===== src/rtl/bitblaster_pkg.sv =====
// Shared widths, limits and state encoding for the instruction sequencer.
package bitblaster_pkg;

  localparam int unsigned WORD_W     = 10;
  localparam int unsigned T_W        = 2;
  localparam int unsigned WDOG_LIMIT = 8;

  typedef enum logic {FETCH, EXEC} seq_state_t;

endpackage


===== src/rtl/timestep_counter.sv =====
// Saturating timestep counter: hold beats clr, clr beats inc, stops at its maximum value.
module timestep_counter
  import bitblaster_pkg::*;
(
  input  logic           clk_i,
  input  logic           rst_ni,
  input  logic           inc_i,
  input  logic           clr_i,
  input  logic           hold_i,
  output logic [T_W-1:0] t_o
);

  localparam logic [T_W-1:0] TMax = '1;

  logic [T_W-1:0] t_q;

  always_ff @(posedge clk_i or negedge rst_ni) begin
    if (!rst_ni) begin
      t_q <= '0;
    end else if (hold_i) begin
      t_q <= t_q;
    end else if (clr_i) begin
      t_q <= '0;
    end else if (inc_i && (t_q != TMax)) begin
      t_q <= t_q + 1'b1;
    end
  end

  assign t_o = t_q;

endmodule


===== src/rtl/inst_sequencer.sv =====
// Fetch/execute instruction sequencer with registered IR and timestep.
// Optional stuck-instruction watchdog enabled by defining SEQ_WATCHDOG_EN.
module inst_sequencer
  import bitblaster_pkg::*;
(
  input  logic              clk_i,
  input  logic              rst_ni,
  input  logic [WORD_W-1:0] data_i,
  input  logic              valid_i,
  output logic              ready_o,
  input  logic              ir_in_i,
  input  logic              clr_i,
  input  logic              run_i,
  output logic [WORD_W-1:0] inst_o,
  output logic [T_W-1:0]    t_o,
  output logic              done_o,
  output logic              fault_o
);

  seq_state_t        state_q;
  logic [WORD_W-1:0] inst_q;
  logic              done_q;
  logic [T_W-1:0]    t;
  logic              xfer;
  logic              exec_adv;
  logic              exec_clr;
  logic              wdog_trip;

  assign ready_o  = (state_q == FETCH) && ir_in_i && run_i;
  assign xfer     = valid_i && ready_o;
  assign exec_clr = (state_q == EXEC) && run_i && clr_i;
  assign exec_adv = (state_q == EXEC) && run_i && !clr_i;

  // A transfer moves T from 0 to 1; the watchdog clear outranks the EXEC increment.
  timestep_counter u_timestep_counter (
    .clk_i  (clk_i),
    .rst_ni (rst_ni),
    .inc_i  (xfer || exec_adv),
    .clr_i  (exec_clr || wdog_trip),
    .hold_i (!run_i),
    .t_o    (t)
  );

  always_ff @(posedge clk_i or negedge rst_ni) begin
    if (!rst_ni) begin
      state_q <= FETCH;
      inst_q  <= '0;
      done_q  <= 1'b0;
    end else begin
      done_q <= exec_clr;
      unique case (state_q)
        FETCH: begin
          if (xfer) begin
            inst_q  <= data_i;
            state_q <= EXEC;
          end
        end
        EXEC: begin
          if (exec_clr || wdog_trip) begin
            state_q <= FETCH;
          end
        end
        default: state_q <= FETCH;
      endcase
    end
  end

`ifdef SEQ_WATCHDOG_EN
  localparam int unsigned WdogW = $clog2(WDOG_LIMIT + 1);

  logic [WdogW-1:0] wdog_q;
  logic             wdog_hit;
  logic             fault_q;

  assign wdog_hit  = exec_adv && (t == '1);
  assign wdog_trip = wdog_hit && (wdog_q == WdogW'(WDOG_LIMIT - 1));

  // Count consecutive stalled cycles at the last timestep; Run=0 freezes the count.
  always_ff @(posedge clk_i or negedge rst_ni) begin
    if (!rst_ni) begin
      wdog_q  <= '0;
      fault_q <= 1'b0;
    end else if (wdog_trip) begin
      wdog_q  <= '0;
      fault_q <= 1'b1;
    end else if (wdog_hit) begin
      wdog_q <= wdog_q + 1'b1;
    end else if (run_i) begin
      wdog_q <= '0;
    end
  end

  assign fault_o = fault_q;
`else
  assign wdog_trip = 1'b0;
  assign fault_o   = 1'b0;
`endif

  assign inst_o = inst_q;
  assign t_o    = t;
  assign done_o = done_q;

endmodule

===== config.mk =====
export PLATFORM = ihp-sg13g2
export DESIGN_NAME = inst_sequencer
export DESIGN_NICKNAME = d
export VERILOG_FILES = /design/src/rtl/bitblaster_pkg.sv /design/src/rtl/timestep_counter.sv /design/src/rtl/inst_sequencer.sv
export SDC_FILE = /design/constraint.sdc
export NUM_CORES = 1
export LEC_CHECK = 0
export BUFFER_PORTS_ARGS = -buffer_cell sg13g2_buf_2
export CORE_AREA = 18 18 81 84
export CTS_CLUSTER_SIZE = 6
export DETAILED_ROUTE_END_ITERATION = 8
export DIE_AREA = 0 0 99 102
export GPL_TIMING_DRIVEN = 0
export SYNTH_ARGS = -nofsm -noshare
export SYNTH_HDL_FRONTEND = slang
export SYNTH_SLANG_ARGS = --single-unit
export TNS_END_PERCENT = 5

===== constraint.sdc =====
create_clock -name clk_i -period 1.7 [get_ports clk_i]
set_input_delay 0.085 -clock clk_i [delete_from_list [all_inputs] [get_ports clk_i]]
set_output_delay 0.085 -clock clk_i [all_outputs]
set_load 0.01 [all_outputs]

===== ihp-sg13g2_excerpts/config.mk =====
# From ihp-sg13g2/config.mk (excerpt)
# The design's config.mk overrides what is set with ?=.
export DONT_USE_CELLS += \
sg13g2_lgcp_1 \
sg13g2_sighold \
sg13g2_slgcp_1 \
sg13g2_dfrbp_2
export IO_PLACER_V ?= Metal2
export IO_PLACER_H ?= Metal3
export CORE_MARGIN ?= 17.5
export PLACE_DENSITY ?= 0.65
export MIN_ROUTING_LAYER    ?= Metal2
export MAX_ROUTING_LAYER    ?= Metal5

===== ihp-sg13g2_excerpts/tech.lef =====
# From ihp-sg13g2/lef/sg13g2_tech.lef (excerpt)
LAYER Metal1
  TYPE ROUTING ;
  DIRECTION HORIZONTAL ;
  PITCH 0.42 ;
  WIDTH 0.16 ;
END Metal1
LAYER Metal2
  TYPE ROUTING ;
  DIRECTION VERTICAL ;
  PITCH 0.48 ;
  WIDTH 0.20 ;
END Metal2
LAYER Metal3
  TYPE ROUTING ;
  DIRECTION HORIZONTAL ;
  PITCH 0.42 ;
  WIDTH 0.20 ;
END Metal3
LAYER Metal4
  TYPE ROUTING ;
  DIRECTION VERTICAL ;
  PITCH 0.48 ;
  WIDTH 0.20 ;
END Metal4
LAYER Metal5
  TYPE ROUTING ;
  DIRECTION HORIZONTAL ;
  PITCH 0.42 ;
  WIDTH 0.20 ;
END Metal5
# From ihp-sg13g2/lef/sg13g2_stdcell.lef (excerpt)
SITE CoreSite
  CLASS CORE ;
  SIZE 0.48 BY 3.78 ;
END CoreSite

===== ihp-sg13g2_excerpts/setRC.tcl =====
# From ihp-sg13g2/setRC.tcl (excerpt)
# Resistance in kohm and capacitance in pF, per um of wire. Final timing uses extracted values instead.
set_layer_rc -layer Metal2 -resistance 2.53519E-03 -capacitance 1.69121E-04
set_layer_rc -layer Metal3 -resistance 1.54329E-03 -capacitance 1.82832E-04
set_layer_rc -layer Metal4 -resistance 6.31424E-04 -capacitance 1.66454E-04
set_layer_rc -layer Metal5 -resistance 6.84051E-04 -capacitance 8.57431E-05
set_wire_rc -signal -resistance 2.07259E-03 -capacitance 1.73072E-04
set_wire_rc -clock -resistance 2.48603E-03 -capacitance 1.44812E-04

===== ihp-sg13g2_excerpts/cells.lib =====
/* Excerpt of the cell library that the flow read, with its values unchanged. It holds, for a
   selection of cell families, the type with the most instances after synthesis of run 1. Some cells
   of the worst setup path after synthesis of run 1 are included. Delay tables are given for some
   arcs of that path, cut to the rows and columns near its slews and loads. Of an arc's conditions,
   only those that set its delay on the path are kept. The other tables are samples, cut to their
   first index points. Other cells, attributes and tables are omitted. */
/* ihp-sg13g2/lib/sg13g2_stdcell_typ_1p20V_25C.lib */
library (sg13g2_stdcell_typ_1p20V_25C) {
  delay_model : table_lookup;
  capacitive_load_unit (1,pf);
  leakage_power_unit : "1pW";
  time_unit : "1ns";
  voltage_unit : "1V";
  input_threshold_pct_fall : 50;
  input_threshold_pct_rise : 50;
  nom_temperature : 25;
  nom_voltage : 1.2;
  output_threshold_pct_fall : 50;
  output_threshold_pct_rise : 50;
  slew_lower_threshold_pct_fall : 20;
  slew_lower_threshold_pct_rise : 20;
  slew_upper_threshold_pct_fall : 80;
  slew_upper_threshold_pct_rise : 80;
  operating_conditions (sg13g2_stdcell_typ_1p20V_25C) {
    process : 1;
    temperature : 25;
    voltage : 1.2;
  }
  lu_table_template (TIMING_DELAY_7x7ds1) {
    variable_1 : input_net_transition;
    variable_2 : total_output_net_capacitance;
  }
  power_lut_template (passive_POWER_7x1ds1) {
    variable_1 : input_transition_time;
  }
  cell (sg13g2_a221oi_1) {
    area : 14.5152;
    pin (Y) {
      direction : "output";
      function : "!((A1*A2)+(B1*B2)+C1)";
      timing () {
        related_pin : "B2";
        timing_sense : negative_unate;
        timing_type : combinational;
        when : "(A1 * !A2 * B1 * !C1)";
        cell_rise (TIMING_DELAY_7x7ds1) {
          index_1 ("0.0186, 0.0966");
          index_2 ("0.001, 0.0234");
          values ( \
            "0.107336, 0.3069", \
            "0.136267, 0.33759" \
          );
        }
      }
    }
    pin (A1) {
      direction : "input";
      capacitance : 0.00296655;
      rise_capacitance : 0.00294125;
      fall_capacitance : 0.00299185;
    }
    pin (A2) {
      direction : "input";
      capacitance : 0.00300247;
      rise_capacitance : 0.00305076;
      fall_capacitance : 0.00295419;
    }
    pin (B1) {
      direction : "input";
      capacitance : 0.00292453;
      rise_capacitance : 0.00291621;
      fall_capacitance : 0.00293285;
    }
    pin (B2) {
      direction : "input";
      capacitance : 0.00302059;
      rise_capacitance : 0.00308525;
      fall_capacitance : 0.00295594;
    }
    pin (C1) {
      direction : "input";
      capacitance : 0.0028559;
      rise_capacitance : 0.00293337;
      fall_capacitance : 0.00277843;
    }
  }
  cell (sg13g2_buf_16) {
    area : 45.36;
    pin (X) {
      direction : "output";
      function : "A";
      timing () {
        related_pin : "A";
        timing_sense : positive_unate;
        timing_type : combinational;
        cell_fall (TIMING_DELAY_7x7ds1) {
          index_1 ("0.0186, 0.0966");
          index_2 ("0.001, 0.3744");
          values ( \
            "0.0631229, 0.12956", \
            "0.100157, 0.167888" \
          );
        }
      }
    }
    pin (A) {
      direction : "input";
      capacitance : 0.0170499;
      rise_capacitance : 0.0173358;
      fall_capacitance : 0.016764;
    }
  }
  cell (sg13g2_dfrbpq_1) {
    area : 48.9888;
    cell_leakage_power : 510.516;
    pin (Q) {
      direction : "output";
      function : "IQ";
      timing () {
        related_pin : "CLK";
        timing_sense : non_unate;
        timing_type : rising_edge;
        cell_fall (TIMING_DELAY_7x7ds1) {
          index_1 ("0.0186, 0.0966");
          index_2 ("0.001, 0.0234");
          values ( \
            "0.154285, 0.209118", \
            "0.191894, 0.246853" \
          );
        }
      }
    }
    pin (CLK) {
      direction : "input";
      capacitance : 0.00276968;
      rise_capacitance : 0.00296935;
      fall_capacitance : 0.00253673;
      internal_power () {
        rise_power (passive_POWER_7x1ds1) {
          index_1 ("0.0186, 0.0966, 0.174");
          values ( \
            "0.0110468, 0.0106605, 0.0106869" \
          );
        }
      }
    }
    pin (D) {
      direction : "input";
      capacitance : 0.00141962;
      rise_capacitance : 0.00140953;
      fall_capacitance : 0.00142972;
    }
    pin (RESET_B) {
      direction : "input";
      capacitance : 0.00508666;
      rise_capacitance : 0.00509659;
      fall_capacitance : 0.00507838;
    }
    ff (IQ,IQN) {
      clear : "RESET_B'";
      clocked_on : "CLK";
      next_state : "D";
    }
  }
  cell (sg13g2_inv_1) {
    area : 5.4432;
    cell_leakage_power : 63.0032;
    pin (Y) {
      direction : "output";
      function : "!(A)";
    }
    pin (A) {
      direction : "input";
      capacitance : 0.00286745;
      rise_capacitance : 0.0029192;
      fall_capacitance : 0.00281571;
    }
  }
  cell (sg13g2_mux2_1) {
    area : 18.144;
    cell_leakage_power : 246.339;
    pin (X) {
      direction : "output";
      function : "(!S*A0)+(S*A1)";
    }
    pin (A0) {
      direction : "input";
      capacitance : 0.00278055;
      rise_capacitance : 0.00282301;
      fall_capacitance : 0.00273808;
    }
    pin (A1) {
      direction : "input";
      capacitance : 0.00288461;
      rise_capacitance : 0.0029269;
      fall_capacitance : 0.00284232;
    }
    pin (S) {
      direction : "input";
      capacitance : 0.00505031;
      rise_capacitance : 0.00509659;
      fall_capacitance : 0.00500403;
    }
  }
  cell (sg13g2_nand3_1) {
    area : 9.072;
    pin (Y) {
      direction : "output";
      function : "!(A*B*C)";
      timing () {
        related_pin : "C";
        timing_sense : negative_unate;
        timing_type : combinational;
        cell_fall (TIMING_DELAY_7x7ds1) {
          index_1 ("0.0186, 0.0966");
          index_2 ("0.001, 0.0234");
          values ( \
            "0.0571511, 0.192513", \
            "0.0828929, 0.223763" \
          );
        }
      }
    }
    pin (A) {
      direction : "input";
      capacitance : 0.00287977;
      rise_capacitance : 0.00291574;
      fall_capacitance : 0.0028438;
    }
    pin (B) {
      direction : "input";
      capacitance : 0.00300949;
      rise_capacitance : 0.00311491;
      fall_capacitance : 0.00290407;
    }
    pin (C) {
      direction : "input";
      capacitance : 0.00297917;
      rise_capacitance : 0.00310025;
      fall_capacitance : 0.00285809;
    }
  }
}

==> Use of the excerpt's cells after synthesis of run 1 <==
{ "synth_cells_by_type": {"columns": ["cell", "n", "total_area_um2"], "rows": [
  ["dfrbpq_1", 14, 685.8],
  ["mux2_1", 7, 127.0],
  ["inv_1", 4, 21.8],
  ["a221oi_1", 2, 29.0],
  ["buf_16", 1, 45.4],
  ["nand3_1", 1, 9.1],
  ["types not in the excerpt (11)", 15, 176.0],
  ["all cells", 44, 1094.1]
]} }

==> Worst setup path after synthesis of run 1, arc by arc <==
Ideal clock, no wire load.
{ "synth_launch": {"kind": "register to register", "launch_clk_at_ns": 0.0000} }
{ "synth_arcs": {"columns": ["cell", "arc", "edges", "input_transition_ns", "load_cap_pF", "arc_delay_ns", "out_arrival_ns"], "rows": [
  ["dfrbpq_1", "CLK -> Q", "rise -> fall", 0.0000, 0.0168, 0.1840, 0.1840],
  ["nor2b_2", "A -> Y", "fall -> rise", 0.0598, 0.0057, 0.0563, 0.2403],
  ["nand3_1", "C -> Y", "rise -> fall", 0.0490, 0.0036, 0.0828, 0.3232],
  ["buf_4", "A -> X", "fall -> fall", 0.0559, 0.0318, 0.1018, 0.4250],
  ["buf_16", "A -> X", "fall -> fall", 0.0398, 0.0440, 0.0809, 0.5058],
  ["a221oi_1", "B2 -> Y", "fall -> rise", 0.0249, 0.0014, 0.1133, 0.6192]
]} }
{ "synth_capture": {"arrival_time_ns": 0.6192, "required_ns": 1.5621, "path_slack_ns": 0.9430} }

==> results of run 1 <==
## sequential cells by signal (all words and copies together) (netlist names)
signal / flops
inst_o: 10
u_timestep_counter.t_o: 2
done_o: 1
state_q: 1
## cells by family after synthesis
kind of cell | count (synthesis) | share of synthesized area (%)
flip-flops | 14 | 62.7
multiplexers | 10 | 17.1
buffers and inverters | 7 | 8.13
AO/OA/AOI/OAI | 6 | 5.97
AND/OR/NAND/NOR | 6 | 5.47
other | 1 | 0.663
## cell usage in the layout, fill, tap and decap left out
master and n:
sg13g2_a21oi_1 3, sg13g2_a221oi_1 2, sg13g2_and2_1 1, sg13g2_and3_1 1
sg13g2_buf_1 4, sg13g2_buf_16 1, sg13g2_buf_2 32, sg13g2_buf_4 1
sg13g2_dfrbpq_1 14, sg13g2_inv_1 4, sg13g2_mux2_1 7, sg13g2_mux2_2 3
sg13g2_nand2_1 1, sg13g2_nand3_1 1, sg13g2_nor2b_1 1, sg13g2_nor2b_2 1
sg13g2_o21ai_1 1, sg13g2_tielo 1
## metal layers
metal   track usage (%)  part of all wire, %  up-vias  wire length (um)
Metal5                0                    0        -                 0
Metal3             5.31                   53        0              1100
Metal4                0                    0        0                 0
Metal2             7.05                   47      181               970
Metal1                -                    -      231                 -
## worst reg2reg max path, stage delays in order, from the launching register on
cell             delay, ps
sg13g2_dfrbpq_1        230
sg13g2_nor2b_2          60
sg13g2_nand3_1          90
sg13g2_buf_4           110
sg13g2_buf_16           80
sg13g2_buf_1           170
sg13g2_a221oi_1        180
## power by group through the flow
stage                     sequential (mW)  clock [mW]  combinational, mW
after floorplan                     0.737           0              0.127
after global placement              0.713           0              0.301
after detailed placement            0.713           0              0.309
after CTS                           0.705       0.101              0.310
after global routing                0.719       0.111              0.333
final                               0.703      0.0980              0.299
## layout make-up
cell class	instances	area (um2)	share of cell area (%)
plain buffers	3	67.1	4.77
clock buffers	3	27.2	1.94
inverters	4	21.8	1.55
multi-input cells	22	312	22.2
flip-flops and latches	14	686	48.8
tie cells	1	7.26	0.516
repair buffers	32	285	20.3
## worst paths after layout
kind / slack (ps) / cells after the start / end / from
setup / recovery: 630 / 6 / u_timestep_counter.t_o[0] / state_q
hold / removal: 100 / 2 / inst_o[8] / data_i[8]
setup reg to reg: 630 / 6 / u_timestep_counter.t_o[0] / state_q
hold reg to reg: 330 / 1 / inst_o[6] / inst_o[6]
max in group asynchronous: 1330 / 2 / u_timestep_counter.t_o[1] / rst_ni
min in group asynchronous: 280 / 2 / inst_o[1] / rst_ni
## per-stage QoR
stage	util, %	setup slack [ps]	total power, mW	hold WS [ps]
after CTS	35.1	601	1.12	90.2
after floorplan	-	943	0.865	182
after global routing	35.1	493	1.16	85.2
after detailed placement	34.4	621	1.02	282
after global placement	33.8	867	1.01	278
final	35.1	633	1.10	98.5
==> results.md, run 1 <==
- The flow ran to the end, and the final reports show no timing, DRC or antenna violations.
- The finished layout holds 79 standard cells, fillers aside.
- Across the routed clock network, the largest skew measured is 3.66 ps.
- The maximum number of pins on one net before global-route repair is 9.
- The internal power summed over all cells is 865 uW.
- The worst pin sits at a relative slew slack of 90.6%.
- In this run, synthesis produced a sequential element count of 14.
- The worst-case IR drop observed on VDD is 3.21 mV.
- The synthesis-to-layout area growth is 28.5%.
- The count of pins on the block boundary is 31.
- For this floorplan the total number of well-tap instances is 0.
- The number of rows created at floorplan is 17.
- The most repeated cell in the gate-level netlist after synthesis is sg13g2_dfrbpq_1.
- After detailed routing, the number of remaining DRC violations is 0.
- The leftover overflow at the end of global routing is 0.
- The category of cells accounting for the largest share of critical-path delay is buffers and inverters.
- The number of antenna violations at the first check in global routing is 0.
- The post-synthesis cell type with the largest combined area is sg13g2_dfrbpq_1.
- The cell count after synthesis came out at 44.
- After floorplanning, the core was sized to cover 4010 um2.
- In the final layout, the share of cells above drive strength 1 is 48.1%.
- The number of global-route vias before repair is 499.
- Global routing used 3.06% of the available tracks.
- Traced cell by cell, the critical path runs through nor2b_2 > nand3_1 > buf_4 > buf_16 > buf_1 > a221oi_1.
- The worst min-delay path class is in -> reg.
- Summing the sequential cell areas from Yosys gives 62.7% of the chip area.
- In this run the biggest area consumer among cell types represents 62.7% of the synthesized area.
- The largest single stage delay on the critical path is 230 ps.
- Setup repair after global routing left no endpoint under its margin.
- The number of setup buffers added after CTS is 0.
- The number of hold buffers added after CTS is 0.
- The number of unique standard cell types used by synthesis is 17.
- The number of buffers and inverters on the critical path is 3.
- The total placed instance area is 1380 um2.
- The startpoint class of the critical path is a flop.
- The reported leakage power is 169 nW.
- In this run the worst path has a maximum fanout of 8.
- For this design, the sink count on the clock tree is 14.
- The die covers 10,100 um2.
- After clock tree synthesis, the repair step resized 0 gates.
- The repair_antennas step left the layout with diodes totalling 0.
- The routed wire length is 2.07 mm.
- The number of maximum-capacitance violations is 0.
- The routability congestion estimate is 0.489.
- The remaining antenna violation count is 0.
- After detailed routing, the average wire length per cell comes to 26.2 um.
- For this design the ratio of total power to cell area is 782 nW/um2.
- Adding up every negative setup slack in the final design gives 0 ps.
- For this block, the initial DRC count from the detailed router was 11.
- The share of the clock period used by the worst path after layout is 62.8%.
- The tree is rooted in a sg13g2_buf_2.
- Sorting the synthesized cells by how often they occur yields sg13g2_dfrbpq_1 (14), sg13g2_mux2_1 (7), sg13g2_inv_1 (4), sg13g2_a21oi_1 (3), sg13g2_mux2_2 (3).
- In this run switching power makes up 21.4% of total power.
- CTS built an H-tree with a depth of 1.
- Among all flip-flop cells after synthesis, the most frequent one is sg13g2_dfrbpq_1.
- The shortest period the worst path allows is 1070 ps.
- The clock slew at the register clock pins of the worst setup and hold paths is 80 ps.
- The initial core utilization is 27.3%.
- Fill cells in the final layout number 269.
- The die outline width is 99 um.
- The number of nets handed over by synthesis was 60.
- The final setup violation count is 0.
- The first global-routing pass estimated 3.28 mm of wire.
- Sequential cells account for 63.9% of the total power.
- The power spent charging and discharging nets is 235 uW.
- The die is 102 um tall.
- The vias per cell is 5.22.
- The portion of total power attributed to combinational logic is 27.2%.
- Counting the buffers created by CTS gives 3.
- The post-route cell area is 1410 um2.
- By area the synthesized netlist is led by sg13g2_dfrbpq_1 (63%), sg13g2_mux2_1 (12%), sg13g2_mux2_2 (5.5%), sg13g2_buf_16 (4.1%), sg13g2_a221oi_1 (2.7%).
- The average size of a mapped cell is 24.9 um2.
- The max-fanout violation count came to 0.
- The synthesized cell area is 1090 um2.
- Clock latency on the worst-skew pair, taken at its later pin, is 170 ps.
- Of the total power, the clock network draws 8.9%.
- The CTS tree is built.
- STA puts the critical path data required time at 1730 ps.
- The first-pass detailed-route iteration total is 3.
- Detailed placement ended at an HPWL of 1.74 mm.
- The via count is 412.
- The number of failing hold endpoints at the final stage was 0.
- The maximum buffer depth of the clock tree is 2.
- The setup path with the least slack is of type reg -> reg.
- For the pin with the worst max-slew slack, the measured transition is 236 ps.
- The fmax is 937 MHz.
- The final layout contains 97 nets.
- The signal arrival time at the worst endpoint is 1100 ps.
- The number of cells in the design after placement is 76.
- In this run the tool buffered the top-level ports with 29 buffer cells.
- The total count of max-transition violations in the final report came to 0.
- The slowest stage of the critical path belongs to the cell sg13g2_dfrbpq_1.
- The worst setup path is captured at a flop.
- For this run, the number of Yosys warnings is 1.
No activity file was read; power rests on OpenSTA's default activity.
==> run 2: changes to the inputs <==
- clock period: 1.7 -> 0.86 ns (I/O delays scaled with it)
==> results.md, run 2 (same netlist as run 1, synthesis figures left out) <==
- The endpoint class of the critical path is a flop.
- In this run the static leakage power is 166 nW.
- VDD sags by at most 5.28 mV.
- The HPWL after detailed placement is 1.74 mm.
- Entering global routing, the biggest net connects 9 pins.
- Setup violations remaining at the end of the flow were counted as 0.
- The worst setup path is of the reg -> reg kind.
- Measured in cells, the most critical reg-to-reg path has a length of 5.
- The number of antenna violations at the first check in global routing is 0.
- The total count of max-transition violations in the final report is 0.
- The first TritonRoute pass finished after 2 iterations.
- The startpoint class of the critical path is a flop.
- In this run the tightest slew margin relative to its limit is 90.7%.
- The logic depth of the worst path, buffers included is 5.
- Between clock sinks in the finished design, the worst skew comes to 2.71 ps.
- Leaving out fill and tap cells, the most frequent cell in the layout is sg13g2_buf_2.
- In this design, the stage delay of the slowest critical-path cell is 210 ps.
- The fraction of layout instances using a drive strength above 1 is 48.2%.
- The remaining antenna violation count is 0.
- Dividing the detail-routed wire length by the instance count gives 25.6 um.
- The worst min-delay path class is in -> reg.
- The worst reg2reg path startpoint is state_q.
- The worst endpoint required time is 920 ps.
- The number of global-route vias before repair was 504.
- Clock latency on the worst-skew pair, taken at its later pin, is 170 ps.
- The multi-input combinational cells in the finished layout cover a total of 312 um2.
- The end of the worst register-to-register path is inst_o[4].
- The flow inserted 0 tap cells.
- The category of cells accounting for the largest share of critical-path delay is flip-flops.
- In this run the worst setup path begins at state_q.
- The area of the die is 10,100 um2.
- The initial core utilization is 27.3%.
- Registers take 688 um2.
- At the end of routability-driven placement, the weighted congestion stood at 0.489.
- The register with the most flip-flops in the layout has 10 of them.
- Relative to the synthesized area, the layout overhead comes to 31.5%.
- The maximum fanout along the worst path is 3.
- The number of failing hold endpoints at the final stage was 0.
- The cell with the largest stage delay on the worst path is sg13g2_dfrbpq_2.
- The capture point of the worst path is inst_o[4].
- The top cell types in the final layout, fill and taps aside, are sg13g2_buf_2 (33), sg13g2_dfrbpq_1 (13), sg13g2_mux2_1 (7), sg13g2_buf_1 (7), sg13g2_inv_1 (4).
- The number of antenna diodes in the final layout is 0.
- Together, buffers and inverters on the worst path number 2.
- The height of the chip is 102 um.
- Based on the critical path, the design can be clocked at up to 1240 MHz.
- The deepest level of the CTS H-tree is 1.
- The clock tree root driver cell is sg13g2_buf_2.
- The setup check on the worst reg-to-reg path leaves a slack of 50 ps.
- The TritonCTS sink count is 14.
- The CTS tree is built.
- For this run, the share of the core covered by cells in the final layout is 35.9%.
- The number of nets in the layout is 101.
- In this run the horizontal extent of the chip is 99 um.
- The worst slack at placement is -216 ps.
- After floorplanning, the core was sized to cover 4010 um2.
- The CTS buffer count is 3.
- The hold-critical path depth is 2.
- The max-fanout violation count is 0.
- After detailed routing, the number of remaining DRC violations is 0.
- The number of maximum-capacitance violations is 0.
- For the finished layout, the period the worst path requires is 806 ps.
- The routed wire length is 2.13 mm.
- The signal arrival time at the worst endpoint is 870 ps.
- The via count is 431.
- The critical path goes through nor2b_2 > nand3_1 > buf_4 > buf_2 > mux2_2.
- The maximum buffer depth of the clock tree is 2.
- Counting the fill cells in the layout gives 271.
- Clock-pin slew was measured on the worst setup and hold paths at 70 ps.
- The flow ran to the end, and the final reports show no timing, DRC or antenna violations.
- The first-pass GRT wire length is 3.36 mm.
- Of the available clock period, the critical path in the final layout requires 93.8%.
- The number of DRC violations after detailed-routing iteration 0 is 10.
- The global-route usage over all layers is 3.13%.
- The final total power is 2.20 mW.
- The worst path meets setup with 53.7 ps of slack.
- The slew of the pin with the lowest slew margin is 234 ps.
- In this run the power density over the cells is 1530 nW/um2.
- The number of rows created at floorplan is 17.
- Setup repair after global routing could not meet its margin everywhere.
- Dividing the detail-routed via count by the number of cells gives 5.19.
- Summed over all layers, the global routing overflow is 0.
- The number of buffer cells added on primary ports is 29.
- 31 I/O pins were placed.
-- run 2: changes by cell type in the layout (fill, tap and decap cells not counted), sizes merged --
cell | before | now
buf | 38 | 42
-- run 2: worst min-delay path by stage --
stage / from / slack, ps / to
2_1_floorplan: rst_ni / 140 / done_o
3_3_place_gp: data_i[8] / 240 / inst_o[8]
3_5_place_dp: data_i[6] / 240 / inst_o[6]
4_1_cts: data_i[8] / 50 / inst_o[8]
5_1_grt: data_i[6] / 40 / inst_o[6]
6_report: data_i[8] / 60 / inst_o[8]
-- run 2: metrics by stage --
| stage | setup TNS, ps | cells | hold slack (ps) | cell area, um2 |
|---|---|---|---|---|
| 3_5_place_dp | -1400 | 76 | 240 | 1380 |
| 4_1_cts | 0 | 83 | 48.1 | 1440 |
| 6_report | 0 | 83 | 55.9 | 1440 |
| 3_3_place_gp | 0 | 73 | 236 | 1360 |
| 5_1_grt | -31.8 | 83 | 43.1 | 1440 |
| 2_1_floorplan | 0 | 44 | 140 | 1090 |
-- run 2: layer usage --
metal | part of all wire [%] | wire length [um] | GRT usage (%)
Metal5 | 0 | 0 | 0
Metal4 | 0 | 0 | 0
Metal3 | 50 | 1060 | 5.28
Metal2 | 50 | 1070 | 7.43
-- run 2: timing repair --
| action | 4_1_cts | 5_1_grt |
|---|---|---|
| endpoints found under the setup margin | 8 | 6 |
| pin swaps | 2 | 1 |
| resized for setup | 5 | 1 |
| setup buffers | 5 | 1 |
| hold buffers | 0 | 0 |
-- run 2: area by class of cell --
cell class                      instances  area share, %
Buffer                                  2           1.51
Clock buffer                            3           1.89
Inverter                                4           1.51
Multi-Input combinational cell         22           21.7
Sequential cell                        14           47.8
Tie cell                                1          0.504
Timing Repair Buffer                   37           25.1
-- run 2: power breakdown --
group          total [mW]  switching [mW]  internal [mW]
Clock               0.192           0.122         0.0703
Sequential           1.39          0.0983           1.29
Combinational       0.625           0.253          0.372
-- run 2: worst register-to-register path, stage delays in order (launching register included) --
cell	delay [ps]
sg13g2_dfrbpq_2	210
sg13g2_nor2b_2	50
sg13g2_nand3_1	90
sg13g2_buf_4	110
sg13g2_buf_2	90
sg13g2_mux2_2	140
==> run 3: changes to the inputs <==
- HOLD_SLACK_MARGIN: not set -> 0.08
==> results.md, run 3 (same netlist as run 1, synthesis figures left out) <==
- The sum of buffers and inverters on the critical path is 2.
- The power spent charging and discharging nets is 478 uW.
- Data on the critical path arrives at its endpoint at 870 ps.
- For the pin with the worst max-slew slack, the measured transition is 233 ps.
- The smallest clock period supported by the final layout is computed as 806 ps.
- The die is 102 um tall.
- The die outline width is 99 um.
- Per report_power, the combinational group accounts for 29.3% of the total.
- The total power density per cell area is 1380 nW/um2.
- After detailed placement, the design holds a cell count of 76.
- The internal power summed over all cells is 1.76 mW.
- The initial core utilization is 27.3%.
- The number of antenna violations at the first check in global routing came to 0.
- The synthesis-to-layout area growth is 47.9%.
- In this run the core area contains 17 standard-cell rows.
- The number of DRC violations after detailed-routing iteration 0 is 10.
- The average wire per standard cell is 24.1 um.
- STA classifies the critical path startpoint as a flop.
- Cells with a size suffix above 1 make up 42.6% of the layout.
- The worst setup skew after layout is 2.75 ps.
- The kind of cell with the highest combined delay along the critical path is flip-flops.
- Wires add up to 2.26 mm.
- The CTS tree is built.
- The maximum number of pins on one net before global-route repair is 9.
- The HPWL after detailed placement is 1.74 mm.
- The reported leakage power is 160 nW.
- The area of the die is 10,100 um2.
- The final critical path takes up 93.7% of the cycle.
- The delay contributed by the slowest stage of the critical path is 210 ps.
- Using the TritonRoute via totals, the vias-per-cell ratio works out to 4.93.
- The deepest level of the CTS H-tree is 1.
- The first-pass detailed-route iteration total is 2.
- The number of buffer cells added on primary ports is 29.
- The total count of max-transition violations in the final report is 0.
- The part of the total power dissipated in sequential elements is 62.1%.
- The global-route usage over all layers is 3.34%.
- Setup repair after global routing could not meet its margin everywhere.
- The first global-routing pass estimated 3.61 mm of wire.
- The cell with the largest stage delay on the worst path is sg13g2_dfrbpq_2.
- The number of failing hold endpoints at the final stage was 0.
- Of all nets on the critical path, the largest fanout is 3.
- Setup violations remaining at the end of the flow were counted as 0.
- Net switching is 21.4% of the power.
- The region available for standard cell placement spans 4010 um2.
- The congestion estimate from routability-driven global placement came to 0.489.
- The via count is 463.
- The path depth of the worst reg2reg path is 5.
- For this run, the share of the core covered by cells in the final layout is 40.4%.
- The count of pins on the block boundary is 31.
- Leaving out fill and tap cells, the most frequent cells in the layout are sg13g2_buf_2 (33), sg13g2_dfrbpq_1 (13), sg13g2_dlygate4sd3_1 (11), sg13g2_mux2_1 (7), sg13g2_buf_1 (7).
- At the end of the flow, the number of nets in the layout was 112.
- The max-fanout violation count is 0.
- The fmax is 1240 MHz.
- The number of remaining DRC errors is 0.
- The signal on the critical path passes through nor2b_2 > nand3_1 > buf_4 > buf_2 > mux2_2.
- The tap cell count is 0.
- Max-cap violations in this run came to 0.
- The clock drives 14 sinks.
- The critical path runs through a total of 5 cells.
- The clock reaches the later pin of the worst-skew pair after 170 ps.
- The register with the most flip-flops in the layout has 10 of them.
- The leftover overflow at the end of global routing is 0.
- The cell sitting at the root of the clock tree is a sg13g2_buf_2.
- The most common cell after layout, fill and taps aside is sg13g2_buf_2.
- The final cell count without fillers is 94.
- The clock slew at the register clock pins of the worst setup and hold paths is 70 ps.
- The worst min-delay path class is in -> reg.
- The category of the most critical setup path is reg -> reg.
- The remaining antenna violation count is 0.
- Summed over all failing endpoints, the final setup total negative slack is 0 ps.
- The worst slew margin relative to its limit is 90.7%.
- The repair_antennas step left the layout with diodes totalling 0.
- Data on the critical path is required at its endpoint by 920 ps.
- Of the total power, the clock network draws 8.6%.
- The maximum buffer depth of the clock tree is 2.
- STA classifies the critical path endpoint as a flop.
- Buffers inserted during clock tree synthesis total 3.
- VDD sags by at most 7.97 mV.
- The number of global-route vias before repair was 550.
- The run finished with clean final reports.
- The worst hold path was traced through 2 stages.
## run 3: cell type report
| class | count | area [um2] |
|---|---|---|
| Buffer | 2 | 21.8 |
| Clock buffer | 3 | 27.2 |
| Tie cell | 1 | 7.26 |
| Multi-Input combinational cell | 22 | 312 |
| Inverter | 4 | 21.8 |
| Sequential cell | 14 | 688 |
| Fill cell | 258 | 2390 |
| Timing Repair Buffer | 48 | 541 |
## run 3: path summary, 6_finish.rpt
check | endpoint | slack, ps | from
setup / recovery | inst_o[4] | 50 | state_q
hold / removal | done_o | 100 | run_i
setup reg to reg | inst_o[4] | 50 | state_q
hold reg to reg | inst_o[6] | 330 | inst_o[6]
max in group asynchronous | u_timestep_counter.t_o[1] | 540 | rst_ni
min in group asynchronous | inst_o[1] | 240 | rst_ni
## run 3: repair_timing
action                                 4_1_cts  5_1_grt
setup endpoints to repair                    8        6
hold buffers                                11        0
pin swaps                                    2        1
gates resized for setup                      5        1
setup buffers                                5        1
endpoints found under the hold margin       11        0
cloned                                       0        0
## run 3: power groups by stage
stage          registers, mW  clock network (mW)  logic, mW
5_1_grt                 1.41               0.220      0.729
6_report                1.39               0.192      0.655
3_3_place_gp            1.41                   0      0.595
3_5_place_dp            1.41                   0      0.610
4_1_cts                 1.39               0.200      0.677
2_1_floorplan           1.46                   0      0.252
## run 3: worst reg2reg max path, delay by kind of cell (launching register included)
family / cells / stage delay (ps)
AND/OR/NAND/NOR: 2 / 140
multiplexers: 1 / 140
flip-flops: 1 / 210
buffers and inverters: 2 / 200
## run 3: metrics by stage
step / hold slack (ps) / power [mW] / instance area, um2 / setup WS [ps]
4_1_cts: 90.9 / 2.27 / 1620 / 34.3
2_1_floorplan: 140 / 1.71 / 1090 / 103
3_5_place_dp: 240 / 2.02 / 1380 / -216
3_3_place_gp: 236 / 2.00 / 1360 / 30.7
5_1_grt: 94.3 / 2.36 / 1620 / -19.0
6_report: 96.1 / 2.24 / 1620 / 54.0
## run 3: layer usage
metal   vias to the layer above  wire [um]  track usage (%)
Metal3                        0       1070             5.46
Metal5                        -          0                0
Metal2                      202       1190             8.13
Metal4                        0          0                0
Metal1                      261          -                -
